**src/rtl/decode_ctrl_pipe.sv**
```systemverilog
// Instruction decode into a DEPTH-deep registered control pipeline with load-use stall and halt drain.
// Latency: 1 cycle into stage 0, one more per stage. Backpressure: combinational stall holds upstream PC and IF/ID.
// Optional ILLEGAL_TRAP_EN: flags illegal instructions on the illegal output and halts on them.
module decode_ctrl_pipe #(
    parameter int DEPTH = 3,
    parameter int RA_W  = 5
) (
    input  logic                    clk,
    input  logic                    reset_n,
    input  logic                    id_valid,
    input  logic [6:0]              opCode,
    input  logic [2:0]              funct3,
    input  logic [6:0]              funct7,
    input  logic [RA_W-1:0]         id_rs1,
    input  logic [RA_W-1:0]         id_rs2,
    input  logic [RA_W-1:0]         id_rd,
    input  logic                    flush,
    output logic [13*DEPTH-1:0]     ctrl_pipe,
    output logic [RA_W*DEPTH-1:0]   rd_pipe,
    output logic                    stall,
    output logic                    halted,
    output logic                    illegal
);

    localparam int CW    = 13;
    localparam int CNT_W = 3;

    typedef enum logic [1:0] {RUN, DRAIN, HALTED} state_t;

    state_t             state_q;
    logic [CNT_W-1:0]   cnt_q;
    logic [CW-1:0]      ctrl_q [DEPTH];
    logic [RA_W-1:0]    rd_q   [DEPTH];
    logic [CW-1:0]      ctrl_d;
    logic [RA_W-1:0]    rd_d;

    logic               rw, m2r, mw, sb, lh, ld, jr;
    logic [1:0]         src;
    logic [3:0]         alu;
    logic               dec_legal, dec_halt;
    logic [CW-1:0]      dec_word;
    logic               accept, load, trap_hit, go_drain;

    always_comb begin
        rw = 1'b0; m2r = 1'b0; mw = 1'b0; src = 2'd0; alu = 4'd0;
        sb = 1'b0; lh = 1'b0; ld = 1'b0; jr = 1'b0;
        dec_legal = 1'b1;
        dec_halt  = 1'b0;
        case (opCode)
            7'h33: begin
                rw = 1'b1; m2r = 1'b1;
                case ({funct3, funct7})
                    {3'd1, 7'h20}: alu = 4'd1;
                    {3'd6, 7'h00}: alu = 4'd2;
                    {3'd7, 7'h00}: alu = 4'd3;
                    {3'd5, 7'h00}: alu = 4'd4;
                    {3'd4, 7'h00}: alu = 4'd5;
                    {3'd2, 7'h00}: alu = 4'd6;
                    {3'd3, 7'h00}: alu = 4'd7;
                    {3'd0, 7'h00}: alu = 4'd8;
                    default:       dec_legal = 1'b0;
                endcase
            end
            7'h13: begin
                rw = 1'b1; m2r = 1'b1; src = 2'd1;
                if (funct3 == 3'd0)      alu = 4'd1;
                else if (funct3 == 3'd7) alu = 4'd4;
                else                     dec_legal = 1'b0;
            end
            7'h1B: begin
                rw = 1'b1; m2r = 1'b1; src = 2'd1; alu = 4'd3;
                if (funct3 != 3'd6) dec_legal = 1'b0;
            end
            7'h67: begin
                rw = 1'b1; m2r = 1'b1; src = 2'd2; alu = 4'd9; jr = 1'b1;
            end
            7'h03: begin
                rw = 1'b1; src = 2'd1; alu = 4'd1; ld = 1'b1;
                lh = (funct3 == 3'd2);
            end
            7'h63: alu = 4'd2;
            7'h6F: begin
                rw = 1'b1; m2r = 1'b1; src = 2'd2; alu = 4'd9;
            end
            7'h38: begin
                rw = 1'b1; m2r = 1'b1; src = 2'd1; alu = 4'd10;
            end
            7'h23: begin
                mw = 1'b1; src = 2'd1; alu = 4'd1;
                sb = (funct3 == 3'd0);
            end
            7'h7F:   dec_halt  = 1'b1;
            default: dec_legal = 1'b0;
        endcase
        dec_word = {rw, m2r, mw, src, alu, sb, lh, ld, jr};
    end

    // Stage-0 rd is already zero for bubbles, so rd!=0 also excludes empty slots.
    assign stall = (state_q == RUN) && id_valid && !flush && ctrl_q[0][1] &&
                   (rd_q[0] != '0) && ((rd_q[0] == id_rs1) || (rd_q[0] == id_rs2));

    assign accept = (state_q == RUN) && id_valid && !flush && !stall;
    assign load   = accept && dec_legal && !dec_halt;
    assign ctrl_d = load ? dec_word : '0;
    assign rd_d   = load ? id_rd : '0;

`ifdef ILLEGAL_TRAP_EN
    logic illegal_q;
    assign trap_hit = accept && !dec_legal;
    assign illegal  = illegal_q;

    always_ff @(posedge clk or negedge reset_n) begin
        if (!reset_n) illegal_q <= 1'b0;
        else          illegal_q <= trap_hit;
    end
`else
    assign trap_hit = 1'b0;
    assign illegal  = 1'b0;
`endif

    assign go_drain = accept && (dec_halt || trap_hit);

    always_ff @(posedge clk or negedge reset_n) begin
        if (!reset_n) begin
            for (int k = 0; k < DEPTH; k++) begin
                ctrl_q[k] <= '0;
                rd_q[k]   <= '0;
            end
        end else begin
            ctrl_q[0] <= ctrl_d;
            rd_q[0]   <= rd_d;
            for (int k = 1; k < DEPTH; k++) begin
                ctrl_q[k] <= ctrl_q[k-1];
                rd_q[k]   <= rd_q[k-1];
            end
        end
    end

    always_ff @(posedge clk or negedge reset_n) begin
        if (!reset_n) begin
            state_q <= RUN;
            cnt_q   <= '0;
        end else begin
            case (state_q)
                RUN: begin
                    if (go_drain) begin
                        state_q <= DRAIN;
                        cnt_q   <= CNT_W'(DEPTH);
                    end
                end
                DRAIN: begin
                    if (cnt_q == '0) state_q <= HALTED;
                    else             cnt_q   <= cnt_q - 1'b1;
                end
                default: state_q <= HALTED;
            endcase
        end
    end

    always_comb begin
        ctrl_pipe = '0;
        rd_pipe   = '0;
        for (int k = 0; k < DEPTH; k++) begin
            ctrl_pipe[CW*k +: CW]     = ctrl_q[k];
            rd_pipe[RA_W*k +: RA_W]   = rd_q[k];
        end
    end

    assign halted = (state_q == HALTED) && (ctrl_pipe == '0);

endmodule

```
**config.mk**
```make
export PLATFORM = asap7
export DESIGN_NAME = decode_ctrl_pipe
export DESIGN_NICKNAME = d
export VERILOG_FILES = /design/src/rtl/decode_ctrl_pipe.sv
export SDC_FILE = /design/constraint.sdc
export NUM_CORES = 1
export LEC_CHECK = 0
export BUFFER_PORTS_ARGS = -buffer_cell BUFx2_ASAP7_75t_R
export CAP_MARGIN = 30
export CORE_AREA = 1 1 11.5 11.7
export CORNER = BC
export DETAILED_ROUTE_END_ITERATION = 6
export DIE_AREA = 0 0 12.5 12.7
export PLACE_DENSITY_LB_ADDON = 0.1
export SKIP_LAST_GASP = 1
export SYNTH_ARGS = -nofsm -noshare
export SYNTH_HDL_FRONTEND = slang
export SYNTH_SLANG_ARGS = --single-unit
```
**constraint.sdc**
```tcl
# times in ps, capacitances in fF
create_clock -name clk -period 460 [get_ports clk]
set_clock_uncertainty 10 [all_clocks]
set_input_delay 92 -clock clk [delete_from_list [all_inputs] [get_ports clk]]
set_output_delay 92 -clock clk [all_outputs]
set_load 10 [all_outputs]
```
---- Word-level counts from Yosys, hierarchy flattened ----
Cells that the tools add are included.
storage, ports and cells
  register bits ........................... 59
  input bits .............................. 36
  word-level logic and storage cells ...... 92
operators by class
  add/sub/neg operators ................... 1
  equal/unequal tests ..................... 27
  mux-type cells .......................... 26
  reduce and logical (&&, ||, !) cells .... 30
operator list
  operator              count
  $eq 10x10->1 const B  4
  $logic_not 39->1      1
  $pmux 4 s8            1
  $eq 7x7->1 const B    4
  $pmux 4 s7            1
  $eq 7x6->1 const B    3
  $eq 10x9->1 const B   2
  $eq 7x5->1 const B    2
  $reduce_or 7->1       2
  $mux 13               1
  $mux 1                12
  $mux 3                4
  $eq 10x8->1 const B   1
  $eq 5x5->1            2
  $logic_and 1x1->1     10
  $logic_not 10->1      1
  $pmux 2 s2            2
  $reduce_or 8->1       1
  $eq 7x2->1 const B    1
  $logic_not 3->1       2
  $ne 2x2->1 const B    3
  $pmux 3 s2            1
  $reduce_or 6->1       1
  $mux 5                1
  other kinds (17)      21

---- Logic depth before layout (Yosys ltp) ----
Gate-level depths: netlist (run 1).
  depth after elaboration ................. 11
  gate-level depth with buffers ........... 8
  gate-level depth less buffers ........... 6

---- Least setup slack after synthesis (run 1) ----
Ideal clock, no wire load.
  kind .................................... input -> output
  start ................................... input id_rs1[4]
  end ..................................... output stall
  data arrival time ....................... 197.6 ps
  path slack .............................. 160.4 ps
  stages .................................. 4
  cell sequence ........................... XNOR2x2 > OR5x1 > AO21x1 > INVx1
on the way
  longest elaborated chain between the ends .. 3
ends and longest elaborated chain
  item               line  source
  start, declared    14    input logic [RA_W-1:0] id_rs1,
  $eq 5x5->1         100   (rd_q[0] != '0) && ((rd_q[0] == id_rs1) || (rd_q[0] == id_rs2));
  $logic_or 1x1->1   100
  $logic_and 1x1->1  100
  end, declared      20    output logic stall,
Every way passes these cells.

---- Final worst setup path (run 1) ----
  start ................................... register ctrl_q (netlist bit ctrl_pipe[12])
  end ..................................... output halted
on the way
  longest elaborated chain between the ends .. 2
ends and longest elaborated chain
  item                             line  source
  start, declared                  32    logic [CW-1:0] ctrl_q [DEPTH];
  start signal, assigned by index  133   ctrl_q[k] <= ctrl_q[k-1];
  $logic_not 39->1                 169   assign halted = (state_q == HALTED) && (ctrl_pipe == '0);
  $logic_and 1x1->1                169
  end, declared                    21    output logic halted,
Every way passes these cells.

==> results of run 1 <==
-- stage by stage --
stage	total power [W]	hold WS, ps	instance area, um^2
3_5_place_dp	0.000191	22.9	49.3
5_1_grt	0.000353	20.2	51.1
6_report	0.000341	19.5	51.1
2_1_floorplan	0.000173	28.5	41.0
4_1_cts	0.000344	19.3	51.1
3_3_place_gp	0.000190	22.7	49.3
-- cell usage in the layout, fill, tap and decap left out --
| cell | instances |
|---|---|
| AO21x1 | 5 |
| AND4x1 | 12 |
| DFFASRHQNx1 | 59 |
| OR5x1 | 4 |
| BUFx2 | 101 |
| AND2x2 | 15 |
| OA211x2 | 2 |
| BUFx12 | 3 |
| OA21x2 | 11 |
| AND3x1 | 8 |
| TIEHIx1 | 59 |
| OR4x1 | 2 |
| OR4x2 | 1 |
| XNOR2x2 | 11 |
| AO211x2 | 1 |
| INVx1 | 70 |
| AND5x1 | 13 |
| OR3x1 | 8 |
| AO32x1 | 3 |
| BUFx8 | 1 |
| OR2x2 | 1 |
| NAND2x1 | 5 |
| NOR2x1 | 9 |
| OR2x4 | 1 |
| INVx4 | 2 |
| INVx3 | 1 |
| NOR2x2 | 1 |
| TIELOx1 | 1 |
| AND5x2 | 1 |
-- cell families after synthesis --
family          synth area share, %
compound gates                 6.18
xor+xnor                       4.59
buf+inv                        9.81
flops                          58.1
other cells                   0.227
simple gates                   21.1
-- power by group --
group | total, W | switching (W) | internal (W)
logic | 0.0000606 | 0.0000348 | 0.0000258
clock network | 0.000154 | 0.0000696 | 0.0000845
registers | 0.000126 | 0.00000743 | 0.000119
-- final timing paths --
| path | cells after the start | start | slack (ps) | endpoint |
|---|---|---|---|---|
| min | 1 | rd_pipe[7] | 20 | rd_pipe[12] |
| max reg2reg | 6 | rd_pipe[0] | 216 | ctrl_pipe[2] |
| min in group asynchronous | 1 | reset_n | 56 | rd_pipe[3] |
| min reg2reg | 1 | rd_pipe[7] | 20 | rd_pipe[12] |
| max in group asynchronous | 1 | reset_n | 317 | ctrl_pipe[1] |
| max | 6 | ctrl_pipe[12] | 109 | halted |
-- state kept, by name, summed over array words and instances, names as in the netlist --
name       count
state_q        2
ctrl_pipe     39
rd_pipe       15
cnt_q          3
-- worst register-to-register path: stages (launching register included) --
cell and delay [ps]:
DFFASRHQNx1 56, AND5x1 33, OR5x1 17, AO21x1 18, AND3x1 26, OA21x2 34
AND5x1 35
-- routing by layer --
metal | vias up | routed length (um) | share of wire [%]
M1 | 1059 | - | -
M2 | 1470 | 285 | 37
M3 | 169 | 361 | 47
M4 | 54 | 80 | 10
M5 | 0 | 48 | 6.2
M6 | 0 | 0 | 0
M7 | - | 0 | 0
-- final cells by class --
type / count / share of cell area [%]
inverters: 71 / 6.17
clock inverters: 2 / 0.314
repair buffers: 91 / 13.0
tie cells: 60 / 5.14
well taps: 78 / 4.45
multi-input cells: 114 / 24.0
flip-flops and latches: 59 / 43.8
clock buffers: 14 / 3.14
==> results_dict.tcl, run 1 <==
set metrics [dict create \
    status "completed" \
    path_clk_slew_ps 23 \
    register_area_um2 22.4 \
    grt_use_m2_pct 13.6 \
    synth.largest_area_cell "DFFASRHQNx1" \
    synthTopCellsByArea "DFFASRHQNx1 (58%), INVx1 (8.0%), XNOR2x2 (4.6%), AND5x1 (3.9%), AND2x2 (3.4%)" \
    cts_made_buffers 9 \
    drc 0 \
    vias_per_cell 5.63 \
    path_class "flip-flop to output port" \
    async_reset_ff_share_pct 100 \
    area_growth_pct 32.7 \
    gr-total-overflow 0 \
    start_util_pct 35.1 \
    use_m4_pct 2.49 \
    yosys-top-cells-count "INVx1 (70), DFFASRHQNx1 (59), AND2x2 (15)" \
    fmax_mhz 2850 \
    num-fill-cells 603 \
    wl_per_cell_um 1.59 \
    antenna_cells 0 \
    hold_viol_final 0 \
    synth.ff_latch_count 59 \
    grt_pass1_wl_mm 1.25 \
    synth_top_cell_area_share_pct 58.1 \
    worst_path_most_repeated_cell "AND4x1" \
    multi_input_area_um2 12.2 \
    start_kind "flip-flop" \
    place.detailed.hpwl_um 629 \
    fin_setup_tns_ps 0 \
    dp_slack_ps 142 \
    cts_tree "done" \
    layout.nets 442 \
    crit_slowest_cell "DFFASRHQNx1" \
    fin_cells 489 \
    cp.arrival_ps 249 \
    num_vias 2752 \
    netlist_area_um2 38.5 \
    path_cells "AND4x1 > AND5x1 > AND4x1 > AND4x1 > AND5x1 > BUFx2" \
    pwr_density_cell_nw_per_um2 6670 \
    ctsResizeCount 0 \
    hold_path_class "flip-flop to flip-flop" \
    htreeDepth 3 \
    final_core_util_pct 46.5 \
    post-place-cells 473 \
    end_kind "output port" \
    coreArea_um2 110 \
    grt_start_max_net_pins 60 \
    die_h_um 12.7 \
    drive_above_1_share_pct 37.2 \
    drt-pass1-iter-count 3 \
    busiest_layer "M2" \
    m3_usage_pct 11.2 \
    clk_latency_ps 44 \
    grt_pass1_vias 2614 \
    worstMarginPinSlew_ps 235 \
    pin_count 93 \
    rows 39 \
    yosysWarnings 1 \
    fin_crit_sh_pct 76.2 \
    yosysMostFrequentCell "INVx1" \
    gp_congestion 0.545 \
    synth.distinct_cells 29 \
    cts-root-buf "BUFx2" \
    ant_nets 0 \
    synth-main-ff-cell "DFFASRHQNx1" \
    netlist_instances 252 \
    dieArea_um2 159 \
    crit_buf_inv 1 \
    drv_cap 0 \
    slew_violations 0 \
    io_buffers 91 \
    crit_fanout 2 \
    synth.avg_cell_area_um2 0.153 \
    cts.path.max_buffers 2 \
    cts.sinks 59 \
    cp_data_required_time_ps 358 \
    cts_hold_buf 0 \
    post_cts.repair.setup_buffers 0 \
    rsz0062_at_grt "false" \
    period_minus_slack_ps 351 \
    critical-path-max-stage-delay_ps 46 \
    setup_ws_ps 109 \
    yosysSeqAreaShare_pct 58.1 \
    max-slew-margin-rel_pct 26.7 \
    setup_viol 0 \
    grt_use_total_pct 6.17 \
    p_leak_nw 24.0 \
    die_w_um 12.5 \
    wirelength_um 776 \
    dr.first_iter.drc_count 52 \
    ir_drop_uv 2250 \
    critPathTopFamily "simple AND/OR/NAND/NOR gates" \
]
Power figures use the tool's default switching activity.
==> inputs of run 2 (changes only) <==
- ABC_AREA: not set -> 1
- CORE_AREA: 1 1 11.5 11.7 -> 1 1 12.1 12.3
- DIE_AREA: 0 0 12.5 12.7 -> 0 0 13.1 13.3
- clock period: 460 -> 360 ps (I/O delays scaled with it)
==> results_dict.tcl, run 2 <==
set metrics [dict create \
    wl_per_cell_um 1.53 \
    synth_top_cell_area_share_pct 52.0 \
    gp_congestion 0.520 \
    antenna_cells 0 \
    start_kind "flip-flop" \
    die_h_um 13.3 \
    reg2reg_depth 7 \
    drv_cap 0 \
    route.m4.wl_um 53 \
    cts_hold_buf 0 \
    wl_m2_um 303 \
    gr-total-overflow 0 \
    drive_above_1_share_pct 33.3 \
    area_growth_pct 29.6 \
    seq_power_share_pct 35.2 \
    synth.distinct_cells 36 \
    p_leak_nw 26.5 \
    clk_latency_ps 45 \
    cts_tree "done" \
    io_buffers 91 \
    drt-pass1-iter-count 2 \
    grt_start_max_net_pins 60 \
    hold_path_class "flip-flop to flip-flop" \
    yosysSeqAreaShare_pct 52.0 \
    netlist_instances 284 \
    post_cts.repair.setup_buffers 0 \
    synth.largest_area_cell "DFFASRHQNx1" \
    cp.arrival_ps 201 \
    final_common_cell "BUFx2" \
    setup_ws_ps 76.7 \
    ir_drop_uv 3050 \
    path_clk_slew_ps 15 \
    num_vias 2740 \
    hold_viol_final 0 \
    synth.avg_cell_area_um2 0.151 \
    cts_made_buffers 9 \
    crit_fanout 4 \
    fin_crit_sh_pct 78.7 \
    r2r_start "rd_pipe[2]" \
    start_util_pct 35.1 \
    final_cell_mix "BUFx2 (93), INVx1 (71), DFFASRHQNx1 (59), TIEHIx1 (59), NOR2x1 (27)" \
    yosysWarnings 1 \
    rows 41 \
    switching_power_w 0.000152 \
    cts.path.max_buffers 2 \
    dp_slack_ps 97.0 \
    comb_power_share_pct 18.1 \
    dieArea_um2 174 \
    finalInstanceArea_um2 55.7 \
    ant_nets 0 \
    setup_viol 0 \
    worst_hold_slack_ps 21.7 \
    pwr-share-clk_pct 46.7 \
    end_kind "output port" \
    yosys-top-cells-count "INVx1 (71), DFFASRHQNx1 (59), NOR2x1 (27)" \
    synth-main-ff-cell "DFFASRHQNx1" \
    synthTopCellsByArea "DFFASRHQNx1 (52%), INVx1 (7.2%), NOR2x1 (5.5%), NAND2x1 (3.7%), AND3x1 (3.1%)" \
    worstSetupEndpoint "stall" \
    largest_register_ffs 39 \
    wirelength_um 806 \
    whs_path_depth 1 \
    dr.first_iter.drc_count 59 \
    cp-startpoint "rd_pipe[2]" \
    r2r_slack_ps 140 \
    cts.sinks 59 \
    fmax_mhz 3530 \
    worstMarginPinSlew_ps 196 \
    sw_frac_of_total_pct 33.0 \
    grt_pass1_vias 2792 \
    grt_pass1_wl_mm 1.29 \
    dpl_cell_area_um2 53.8 \
    crit_slowest_cell "DFFASRHQNx1" \
    m3_length_um 395 \
    place.detailed.hpwl_um 677 \
    cp_data_required_time_ps 278 \
    pin_count 93 \
    drc 0 \
    layout.nets 475 \
    fin_setup_tns_ps 0 \
    coreArea_um2 123 \
    status "completed" \
    htreeDepth 3 \
    cts-root-buf "BUFx4" \
    slew_violations 0 \
    vias_per_cell 5.21 \
    path_class "flip-flop to output port" \
    r2r_end "ctrl_pipe[3]" \
    max-slew-margin-rel_pct 38.7 \
    netlist_area_um2 43.0 \
    p_int_w 0.000309 \
    yosysMostFrequentCell "INVx1" \
    rsz0062_at_grt "false" \
    critical-path-max-stage-delay_ps 54 \
    pwr_density_cell_nw_per_um2 8270 \
    die_w_um 13.1 \
    grt_use_total_pct 5.86 \
    path_cells "AND2x2 > NAND2x1 > NAND3x2 > AOI21x1 > BUFx2" \
    synth.ff_latch_count 59 \
    async_reset_ff_share_pct 100 \
    ctsResizeCount 0 \
    period_minus_slack_ps 283 \
]
run 2: cell count changes in the layout (fill, tap and decap cells not counted), sizes merged, moves of 8 or more:
cell,change
NOR2,+19
OA21,-10
NAND3,+8
NOR3,+10
NAND2,+15
AND5,-12
run 2: worst max-delay path, delay by kind of cell (launching register included):
| kind | cells | cell delay, ps |
|---|---|---|
| AO/OA/AOI/OAI | 1 | 21 |
| buffers and inverters | 1 | 32 |
| flip-flops | 1 | 54 |
| AND/OR/NAND/NOR | 3 | 47 |
run 2: power by group through the flow:
| stage | Combinational (W) | Sequential, W | Clock (W) |
|---|---|---|---|
| CTS | 0.0000841 | 0.000162 | 0.000218 |
| floorplan | 0.0000637 | 0.000165 | 0 |
| global placement | 0.0000837 | 0.000166 | 0 |
| finish | 0.0000834 | 0.000162 | 0.000215 |
| global route | 0.0000876 | 0.000162 | 0.000227 |
| detailed placement | 0.0000840 | 0.000166 | 0 |
run 2: cells by family (layout without fill, tap and decap cells):
group           after synthesis  in the layout  synth area share, %
buf+inv                      82            184                 9.97
simple gates                111            111                 28.8
xor+xnor                     10             10                 3.73
compound gates               20             20                 5.25
flops                        59             59                 52.0
other cells                   2             60                0.203
run 2: area by class of cell:
type | count | area, um^2
tie | 60 | 2.62
fill | 677 | 66.8
timing repair buffer | 91 | 6.63
sequential | 59 | 22.4
multi-input combinational | 141 | 16.3
inverter | 77 | 3.51
tap | 82 | 2.39
clock buffer | 14 | 1.76
clock inverter | 2 | 0.175
run 2: layer usage:
| layer | track usage (%) | share of wire [%] | vias up |
|---|---|---|---|
| M2 | 12.2 | 38 | 1450 |
| M1 | - | - | 1107 |
| M3 | 11.6 | 49 | 122 |
| M7 | 0 | 0 | - |
| M4 | 1.73 | 6.6 | 61 |
| M6 | 0 | 0 | 0 |
| M5 | 3.38 | 6.6 | 0 |
run 2: stage by stage:
step	std cells	util [%]	power (W)
2_1_floorplan	342	-	0.000229
6_report	526	45.5	0.000461
4_1_cts	526	45.5	0.000465
5_1_grt	526	45.5	0.000477
3_5_place_dp	510	43.9	0.000250
3_3_place_gp	510	43.9	0.000250
run 2: worst min path at each step:
stage,startpoint,endpoint,slack (ps)
after global placement,rd_pipe[8],rd_pipe[13],23
after floorplan,cnt_q[2],cnt_q[2],25
after CTS,rd_pipe[6],rd_pipe[11],22
after detailed placement,rd_pipe[8],rd_pipe[13],23
final,rd_pipe[6],rd_pipe[11],22
after global routing,rd_pipe[6],rd_pipe[11],23
==> inputs of run 3 (changes only) <==
- ABC_AREA: 1 -> 0
- CORE_AREA: 1 1 12.1 12.3 -> 1 1 11.5 11.7
- DIE_AREA: 0 0 13.1 13.3 -> 0 0 12.5 12.7
- clock period: 360 -> 259 ps (I/O delays scaled with it)
==> results_dict.tcl, run 3 (synthesis results as in run 1) <==
set metrics [dict create \
    cts.sinks 59 \
    cp.arrival_ps 230 \
    rsz0062_at_grt "true" \
    worst_hold_slack_ps 5.08 \
    die_w_um 12.5 \
    status "finished, violations left" \
    reg2reg_depth 7 \
    slew_violations 0 \
    ant_nets 0 \
    drt-pass1-iter-count 4 \
    final_common_cell "BUFx2" \
    final_cell_mix "BUFx2 (100), INVx1 (69), DFFASRHQNx1 (59), TIEHIx1 (59), AND2x2 (15)" \
    area_growth_pct 35.1 \
    r2r_end "ctrl_pipe[2]" \
    gr-total-overflow 0 \
    clk_latency_ps 43 \
    worstMarginPinSlew_ps 118 \
    pin_count 93 \
    cts-root-buf "BUFx2" \
    switching_power_w 0.000191 \
    fin_crit_sh_pct 113 \
    start_util_pct 35.1 \
    cts.path.max_buffers 2 \
    num-fill-cells 624 \
    crit_fanout 2 \
    seq_power_share_pct 36.8 \
    r2r_start "rd_pipe[0]" \
    dr.first_iter.drc_count 59 \
    largest_register_ffs 39 \
    drc 0 \
    antenna_cells 0 \
    r2r_slack_ps 16 \
    cts_tree "done" \
    setup_ws_ps -33.0 \
    period_minus_slack_ps 292 \
    place.detailed.hpwl_um 652 \
    wirelength_um 796 \
    wl_per_cell_um 1.60 \
    coreArea_um2 110 \
    drive_above_1_share_pct 38.9 \
    post-place-cells 479 \
    ir_drop_uv 3180 \
    p_int_w 0.000414 \
    start_kind "flip-flop" \
    end_kind "output port" \
    pwr_density_cell_nw_per_um2 11600 \
    failed_checks "setup timing" \
    hold_path_class "input pin to async pin" \
    hold_viol_final 0 \
    dp_slack_ps 1.57 \
    p_leak_nw 25.3 \
    io_buffers 91 \
    comb_power_share_pct 19.4 \
    vias_per_cell 5.47 \
    pwr-share-clk_pct 43.7 \
    fmax_mhz 3430 \
    grt_pass1_wl_mm 1.29 \
    final_core_util_pct 47.4 \
    htreeDepth 3 \
    drv_cap 0 \
    rows 39 \
    max-slew-margin-rel_pct 63.2 \
    grt_start_max_net_pins 60 \
    cts_hold_buf 0 \
    gp_congestion 0.551 \
    grt_pass1_vias 2750 \
    layout.nets 451 \
    setup_viol 2 \
    fin_setup_tns_ps -37.3 \
    die_h_um 12.7 \
    path_class "flip-flop to output port" \
    cp_data_required_time_ps 197 \
    path_clk_slew_ps 20 \
    fin_cells 497 \
    grt_use_total_pct 6.42 \
    cts_made_buffers 9 \
    dieArea_um2 159 \
    num_vias 2721 \
    sw_frac_of_total_pct 31.6 \
]
==> run 3: power by group through the flow <==
stage	Clock, W	Sequential (W)	Combinational, W
after floorplan	0	0.000229	0.0000786
after global placement	0	0.000229	0.000114
after detailed placement	0	0.000229	0.000114
after CTS	0.000270	0.000223	0.000118
after global routing	0.000282	0.000223	0.000124
final	0.000265	0.000223	0.000118
==> run 3: worst max-delay path by stage <==
stage | start | endpoint | slack (ps) | cells after the start
floorplan | ctrl_pipe[25] | halted | 8 | 5
global route | ctrl_pipe[25] | halted | -42 | 6
finish | ctrl_pipe[30] | halted | -33 | 6
CTS | ctrl_pipe[30] | halted | -35 | 6
detailed placement | ctrl_pipe[38] | halted | 2 | 6
global placement | ctrl_pipe[12] | halted | 5 | 6
==> run 3: per-stage QoR <==
| stage | total power, W | cell area (um^2) |
|---|---|---|
| final | 0.000605 | 52.0 |
| after global routing | 0.000629 | 52.0 |
| after CTS | 0.000611 | 51.9 |
| after detailed placement | 0.000343 | 49.9 |
| after global placement | 0.000343 | 49.9 |
| after floorplan | 0.000308 | 41.0 |
==> run 3: critical path: stages, from the launching register on <==
cell,delay (ps)
DFFASRHQNx1,45
AND4x1,23
AND5x1,26
AND4x1,24
AND4x1,21
AND5x1,29
BUFx6f,18
==> run 3: cell type report <==
cell class / instances / area [um^2] / share of cell area, %
Sequential cell: 59 / 22.4 / 43.0
Multi-Input combinational cell: 114 / 12.3 / 23.6
Timing Repair Buffer: 100 / 7.63 / 14.7
Inverter: 71 / 3.16 / 6.09
Tie cell: 60 / 2.62 / 5.05
Tap cell: 78 / 2.27 / 4.37
Clock buffer: 15 / 1.68 / 3.22
==> run 3: repair_timing <==
action	CTS	global route
setup buffers	2	1
pin swaps	8	8
setup endpoints to repair	2	2
gates resized for setup	8	0
==> run 3: routing by layer <==
metal	global-route usage, %	vias to the layer above	part of all wire [%]	wire (um)
M7	0	-	0	0
M4	2.41	59	8.9	71
M6	0	0	0	0
M1	-	1076	-	-
M3	12.4	146	49	389
M5	3.61	0	5.8	46
M2	13.3	1440	36	289
